[config.mk]
export PLATFORM = ihp-sg13g2
export DESIGN_NAME = neuron_load_ctrl
export DESIGN_NICKNAME = d
export VERILOG_FILES = /design/src/rtl/neuron_load_ctrl.sv
export SDC_FILE = /design/constraint.sdc
export NUM_CORES = 1
export LEC_CHECK = 0
export BUFFER_PORTS_ARGS = -buffer_cell sg13g2_buf_2
export CORE_MARGIN = 24
export CORE_UTILIZATION = 50
export DETAILED_ROUTE_END_ITERATION = 10
export MAX_ROUTING_LAYER = Metal4
export PLACE_DENSITY_LB_ADDON = 0.08
export SLEW_MARGIN = 40
export SYNTH_ARGS = -nofsm -noshare
export SYNTH_HDL_FRONTEND = slang
export SYNTH_SLANG_ARGS = --single-unit
[constraint.sdc]
create_clock -name clk -period 1.3 [get_ports clk]
set_input_delay 0.26 -clock clk [delete_from_list [all_inputs] [get_ports clk]]
set_output_delay 0.26 -clock clk [all_outputs]
set_load 0.03 [all_outputs]
[src/rtl/neuron_load_ctrl.sv]
// ============================================================================
// neuron_load_ctrl : sequences host words into neuron Q/Vmem/neuronI/mu
// registers, then enables spiking until the network reports completion.
// Revision 1.0
// ============================================================================
`default_nettype none

module neuron_load_ctrl #(
    parameter int MU_DATA_WIDTH    = 16,
    parameter int VMEM_DATA_WIDTH  = 16,
    parameter int Q_DATA_WIDTH     = 2,
    parameter int SPIKE_ADDR_WIDTH = 10,
    parameter int N_Q              = 64,
    parameter int N_VMEM           = 1,
    parameter int N_NEURONI        = 1,
    parameter int N_MU             = 1,
    parameter int CNT_WIDTH        = 12
) (
    input  logic                        clk,
    input  logic                        reset_l,
    input  logic                        start,
    input  logic                        abort,
    input  logic [15:0]                 host_data,
    input  logic                        host_valid,
    output logic                        host_ready,
    output logic                        wrQ,
    output logic                        wrVmem,
    output logic                        wrNeuronI,
    output logic                        wrMu,
    output logic [Q_DATA_WIDTH-1:0]     Q_in,
    output logic [VMEM_DATA_WIDTH-1:0]  Vmem_in,
    output logic [SPIKE_ADDR_WIDTH-1:0] neuronI_in,
    output logic [MU_DATA_WIDTH-1:0]    mu_in,
    output logic                        en_neuron,
    output logic                        en_spike,
    input  logic                        networkDone,
    output logic                        busy,
    output logic                        done,
    output logic [2:0]                  state_o
);

    localparam logic [2:0] c_IDLE    = 3'd0;
    localparam logic [2:0] c_LD_Q    = 3'd1;
    localparam logic [2:0] c_LD_VMEM = 3'd2;
    localparam logic [2:0] c_LD_NI   = 3'd3;
    localparam logic [2:0] c_LD_MU   = 3'd4;
    localparam logic [2:0] c_RUN     = 3'd5;
    localparam logic [2:0] c_DONE    = 3'd6;

    // Successor of each phase, skipping phases configured with zero words.
    localparam logic [2:0] c_AFTER_MU   = c_RUN;
    localparam logic [2:0] c_AFTER_NI   = (N_MU != 0)      ? c_LD_MU   : c_AFTER_MU;
    localparam logic [2:0] c_AFTER_VMEM = (N_NEURONI != 0) ? c_LD_NI   : c_AFTER_NI;
    localparam logic [2:0] c_AFTER_Q    = (N_VMEM != 0)    ? c_LD_VMEM : c_AFTER_VMEM;
    localparam logic [2:0] c_FIRST      = (N_Q != 0)       ? c_LD_Q    : c_AFTER_Q;

    localparam logic [CNT_WIDTH-1:0] c_LAST_Q    = CNT_WIDTH'(N_Q - 1);
    localparam logic [CNT_WIDTH-1:0] c_LAST_VMEM = CNT_WIDTH'(N_VMEM - 1);
    localparam logic [CNT_WIDTH-1:0] c_LAST_NI   = CNT_WIDTH'(N_NEURONI - 1);
    localparam logic [CNT_WIDTH-1:0] c_LAST_MU   = CNT_WIDTH'(N_MU - 1);

    logic [2:0]                  r_state;
    logic [2:0]                  w_next;
    logic [CNT_WIDTH-1:0]        r_cnt;
    logic [CNT_WIDTH-1:0]        w_cnt_next;
    logic                        w_in_load;
    logic                        w_accept;
    logic                        w_last;
    logic [2:0]                  w_after;

    logic                        r_wrQ;
    logic                        r_wrVmem;
    logic                        r_wrNeuronI;
    logic                        r_wrMu;
    logic [Q_DATA_WIDTH-1:0]     r_Q_in;
    logic [VMEM_DATA_WIDTH-1:0]  r_Vmem_in;
    logic [SPIKE_ADDR_WIDTH-1:0] r_neuronI_in;
    logic [MU_DATA_WIDTH-1:0]    r_mu_in;
    logic                        r_en_neuron;
    logic                        r_en_spike;
    logic                        r_busy;
    logic                        r_done;

    assign w_in_load  = (r_state >= c_LD_Q) && (r_state <= c_LD_MU);
    assign host_ready = w_in_load && !abort;
    assign w_accept   = host_valid && host_ready;

    always_comb begin
        w_last  = 1'b0;
        w_after = c_RUN;
        case (r_state)
            c_LD_Q:    begin w_last = (r_cnt == c_LAST_Q);    w_after = c_AFTER_Q;    end
            c_LD_VMEM: begin w_last = (r_cnt == c_LAST_VMEM); w_after = c_AFTER_VMEM; end
            c_LD_NI:   begin w_last = (r_cnt == c_LAST_NI);   w_after = c_AFTER_NI;   end
            c_LD_MU:   begin w_last = (r_cnt == c_LAST_MU);   w_after = c_AFTER_MU;   end
            default:   begin w_last = 1'b0;                   w_after = c_RUN;        end
        endcase
    end

    always_comb begin
        w_next     = r_state;
        w_cnt_next = r_cnt;
        if (abort) begin
            w_next     = c_IDLE;
            w_cnt_next = '0;
        end else begin
            case (r_state)
                c_IDLE: begin
                    if (start) begin
                        w_next     = c_FIRST;
                        w_cnt_next = '0;
                    end
                end
                c_LD_Q, c_LD_VMEM, c_LD_NI, c_LD_MU: begin
                    if (w_accept) begin
                        if (w_last) begin
                            w_next     = w_after;
                            w_cnt_next = '0;
                        end else begin
                            w_cnt_next = r_cnt + CNT_WIDTH'(1);
                        end
                    end
                end
                c_RUN:   if (networkDone) w_next = c_DONE;
                c_DONE:  w_next = c_IDLE;
                default: w_next = c_IDLE;
            endcase
        end
    end

    // Status outputs are decoded from the next state so they line up with state_o.
    always_ff @(posedge clk or negedge reset_l) begin
        if (!reset_l) begin
            r_state      <= c_IDLE;
            r_cnt        <= '0;
            r_wrQ        <= 1'b0;
            r_wrVmem     <= 1'b0;
            r_wrNeuronI  <= 1'b0;
            r_wrMu       <= 1'b0;
            r_Q_in       <= '0;
            r_Vmem_in    <= '0;
            r_neuronI_in <= '0;
            r_mu_in      <= '0;
            r_en_neuron  <= 1'b0;
            r_en_spike   <= 1'b0;
            r_busy       <= 1'b0;
            r_done       <= 1'b0;
        end else begin
            r_state     <= w_next;
            r_cnt       <= w_cnt_next;
            r_wrQ       <= w_accept && (r_state == c_LD_Q);
            r_wrVmem    <= w_accept && (r_state == c_LD_VMEM);
            r_wrNeuronI <= w_accept && (r_state == c_LD_NI);
            r_wrMu      <= w_accept && (r_state == c_LD_MU);
            if (w_accept && (r_state == c_LD_Q))    r_Q_in       <= host_data[Q_DATA_WIDTH-1:0];
            if (w_accept && (r_state == c_LD_VMEM)) r_Vmem_in    <= host_data[VMEM_DATA_WIDTH-1:0];
            if (w_accept && (r_state == c_LD_NI))   r_neuronI_in <= host_data[SPIKE_ADDR_WIDTH-1:0];
            if (w_accept && (r_state == c_LD_MU))   r_mu_in      <= host_data[MU_DATA_WIDTH-1:0];
            r_en_neuron <= (w_next >= c_LD_Q) && (w_next <= c_RUN);
            r_en_spike  <= (w_next == c_RUN);
            r_busy      <= (w_next != c_IDLE);
            r_done      <= (w_next == c_DONE);
        end
    end

    assign state_o    = r_state;
    assign wrQ        = r_wrQ;
    assign wrVmem     = r_wrVmem;
    assign wrNeuronI  = r_wrNeuronI;
    assign wrMu       = r_wrMu;
    assign Q_in       = r_Q_in;
    assign Vmem_in    = r_Vmem_in;
    assign neuronI_in = r_neuronI_in;
    assign mu_in      = r_mu_in;
    assign en_neuron  = r_en_neuron;
    assign en_spike   = r_en_spike;
    assign busy       = r_busy;
    assign done       = r_done;

endmodule

`default_nettype wire
==> out/qor.csv <==
stage,metric,value,unit
status,status,"complete, but fails checks",
status,failing checks,max-fanout violations,
layout,design area,0.00699,mm²
global_routing,global-route wire length before repair,16500,µm
place,port buffer count,77,
power,Worst VDD drop,9.35,mV
place,DP Area,0.00641,mm²
layout,Area Growth Syn to Fin,26.0,%
worst_hold_path,hold depth,2,
place,Place WS,68.4,ps
floorplan,# rows,27,
clocking,CTS buffer count,17,
worst_setup_path,CP max stage delay,180,ps
worst_setup_path,critical path depth,5,
clocking,clock sink total,67,
layout,Final nets,402,
yosys,synthesized area,0.00555,mm²
layout,# diodes,0,
global_routing,Tot GR Track Use,8.78,%
drt,remaining antenna violation count,0,
timing,Clock Skew,4.97,ps
worst_setup_path,CP max-delay cell,dfrbpq_2,
timing,crit path time final,1250,ps
clocking,CTS tree,built,
clocking,root buf cell,buf_4,
power,Power Dens Cells,678,mW/mm²
floorplan,Die Ht,153,µm
worst_hold_path,min-delay worst type,input pin to register,
global_routing,largest net degree at the start of global routing,17,
clocking,clock transition at the registers of the reported paths,30,ps
worst_setup_path,Startpoint Class,register,
drt,residual DRC count,0,
floorplan,die area,0.0235,mm²
timing,max_slew headroom,89.8,%
worst_setup_path,crit-path cells,buf_2 > o21ai_1 > nand3_1 > inv_2 > buf_4,
timing,endpoints failing setup,0,
yosys,ys flop type,dfrbpq_1,
worst_setup_path,CP bufs+invs,3,
worst_setup_path,Reg2Reg Depth,8,
worst_setup_path,"delay-heaviest family, CP",buffers and inverters,
global_routing,Congestion Overflow GR,0,
yosys,Syn Inst Count,251,
floorplan,I/O Pins,78,
clocking,Worst-Skew Late Latency,330,ps
timing,Slew Limit Fails,0,
timing,slack of the critical path,53.3,ps
floorplan,Die X-Extent,153,µm
clocking,CTS Hold Buffers Added,0,
timing,Worst-Margin Slew,257,ps
power,Leakage,280,nW
layout,Non-Filler Instances,391,
yosys,synthesis-stage register bit count,67,
floorplan,initial core utilization,51.8,%
yosys,Avg Synthesized Cell Area,22.1,µm²
place,Final GP Congestion,0.664,
timing,max-fanout violation count,1,
worst_setup_path,Worst EP arrival,990,ps
layout,share of layout cells above drive strength 1,34.0,%
floorplan,core area,0.0107,mm²
yosys,Ys Warns,1,
worst_setup_path,Critical Path Sink Type,output port,
clocking,Max Buffers Root-to-Sink,2,
flow_run,Max-Cap Viols,0,
floorplan,well-tap cell count,0,
layout,filler cell count,527,
worst_setup_path,Crit Path Category,register to output port,
place,Inst Count DP,351,
drt,DRT iter0 DRCs,126,
timing,maximum clock frequency,802,MHz
drt,Vias/cell,5.90,
drt,DR vias,2308,
global_routing,vias in the first global route,2458,
worst_setup_path,CP required,1040,ps
drt,WL final,10900,µm
worst_setup_path,Worst Path Max Fanout,5,
drt,drt pass-1 iters,4,
timing,Fin Hold WS,107,ps
yosys,"Seq/Total Area, Yosys",59.1,%
global_routing,initial antenna violation count,0,
yosys,synth unique cells,34,
clocking,htree depth,4,
timing,final hold viol count,0,
power,Tot Pwr,4.74,mW
drt,WL/cell,27.9,µm
yosys,Synthesized Nets,273,
place,DP Wirelength,8580,µm
timing,Final Cycle Share,95.9,%
-- layout by cell type, fill, tap and decap left out, drive strengths merged --
master / Yosys / routed
dfrbpq: 67 / 67
xor2: 1 / 1
a21oi: 11 / 11
and4: 3 / 3
nand3b: 4 / 4
or3: 3 / 3
nand4: 8 / 8
or4: 2 / 2
and3: 1 / 1
nor2b: 7 / 7
o21ai: 9 / 9
nor3: 9 / 9
nor4: 5 / 5
a22oi: 2 / 2
mux2: 51 / 51
nand3: 5 / 5
inv: 13 / 26
nand2: 10 / 10
buf: 10 / 137
and2: 7 / 7
nor2: 15 / 15
or2: 1 / 1
a221oi: 1 / 1
a21o: 6 / 6
-- cell usage after synthesis, types with 3 or more instances --
| cell type | instances | share of area [%] |
|---|---|---|
| nand2_1 | 8 | 1.0 |
| nor2_1 | 14 | 1.8 |
| nand3b_1 | 4 | 0.92 |
| nor3_1 | 9 | 1.5 |
| a21o_1 | 5 | 1.1 |
| nor4_2 | 3 | 1.2 |
| a21oi_1 | 10 | 1.6 |
| nor2b_1 | 5 | 0.82 |
| nand4_1 | 8 | 1.6 |
| and2_1 | 7 | 1.1 |
| mux2_1 | 51 | 17 |
| o21ai_1 | 9 | 1.5 |
| nand3_1 | 5 | 0.82 |
| buf_2 | 4 | 0.65 |
| dfrbpq_1 | 67 | 59 |
| or3_1 | 3 | 0.69 |
| buf_4 | 4 | 1.0 |
| inv_1 | 11 | 1.1 |
-- repair_timing --
action,in CTS,in global routing
resized for setup,6,6
setup endpoints to repair,1,5
setup buffers,5,5
pin swaps,1,6
-- registers in the layout, indices dropped and copies added (netlist names) --
signal,cells
en_spike,1
mu_in,16
busy,1
wrVmem,1
wrMu,1
wrNeuronI,1
done,1
r_cnt,12
Q_in,2
en_neuron,1
wrQ,1
Vmem_in,16
state_o,3
neuronI_in,10
-- metal layers --
layer / track usage (%) / wire length [µm] / vias up / share of wire (%)
Metal1: - / - / 1220 / -
Metal2: 15.9 / 5850 / 1057 / 54
Metal3: 10.1 / 4940 / 31 / 45
Metal4: 0 / 103 / 0 / 0.95
Metal5: - / 0 / - / 0
-- report_power, final --
group | total (mW) | internal, mW | switching, mW
combinational | 0.310 | 0.123 | 0.187
clock | 1.54 | 0.955 | 0.581
sequential | 2.89 | 2.87 | 0.0228
total | 4.74 | 3.95 | 0.791
-- cell type report --
| cell class | count | area [µm²] | share of cell area (%) |
|---|---|---|---|
| multi-input combinational | 161 | 2070 | 29.5 |
| timing repair buffer | 120 | 1100 | 15.8 |
| clock inverter | 13 | 70.8 | 1.01 |
| clock buffer | 17 | 392 | 5.60 |
| inverter | 13 | 74.4 | 1.06 |
| sequential | 67 | 3290 | 47.0 |
-- path summary, 6_finish.rpt --
path	endpoint	slack, ps	start
worst min-delay path	state_o[2]$_DFF_PN0_	110	abort
worst min register to register	mu_in[14]$_DFFE_PN0P_	320	mu_in[14]$_DFFE_PN0P_
worst max register to register	r_cnt[6]$_DFFE_PN0P_	80	state_o[0]$_DFF_PN0_
min in group asynchronous	r_cnt[3]$_DFFE_PN0P_	180	reset_l
worst max-delay path	host_ready	50	state_o[1]$_DFF_PN0_
max in group asynchronous	mu_in[10]$_DFFE_PN0P_	700	reset_l
-- per-stage QoR --
step	setup TNS [ps]	util, %
5_1_grt	-9.79	65.2
4_1_cts	0	64.7
2_1_floorplan	0	-
6_report	0	65.2
3_5_place_dp	0	59.8
3_3_place_gp	0	59.8
-- cell families after synthesis --
logic type	after synthesis	synth area share, %
XOR/XNOR	1	0.261
buffers and inverters	23	3.89
flip-flops	67	59.1
AO/OA/AOI/OAI	29	5.42
multiplexers	51	16.7
AND/OR/NAND/NOR	80	14.6
(Power assumes the default switching activity.)
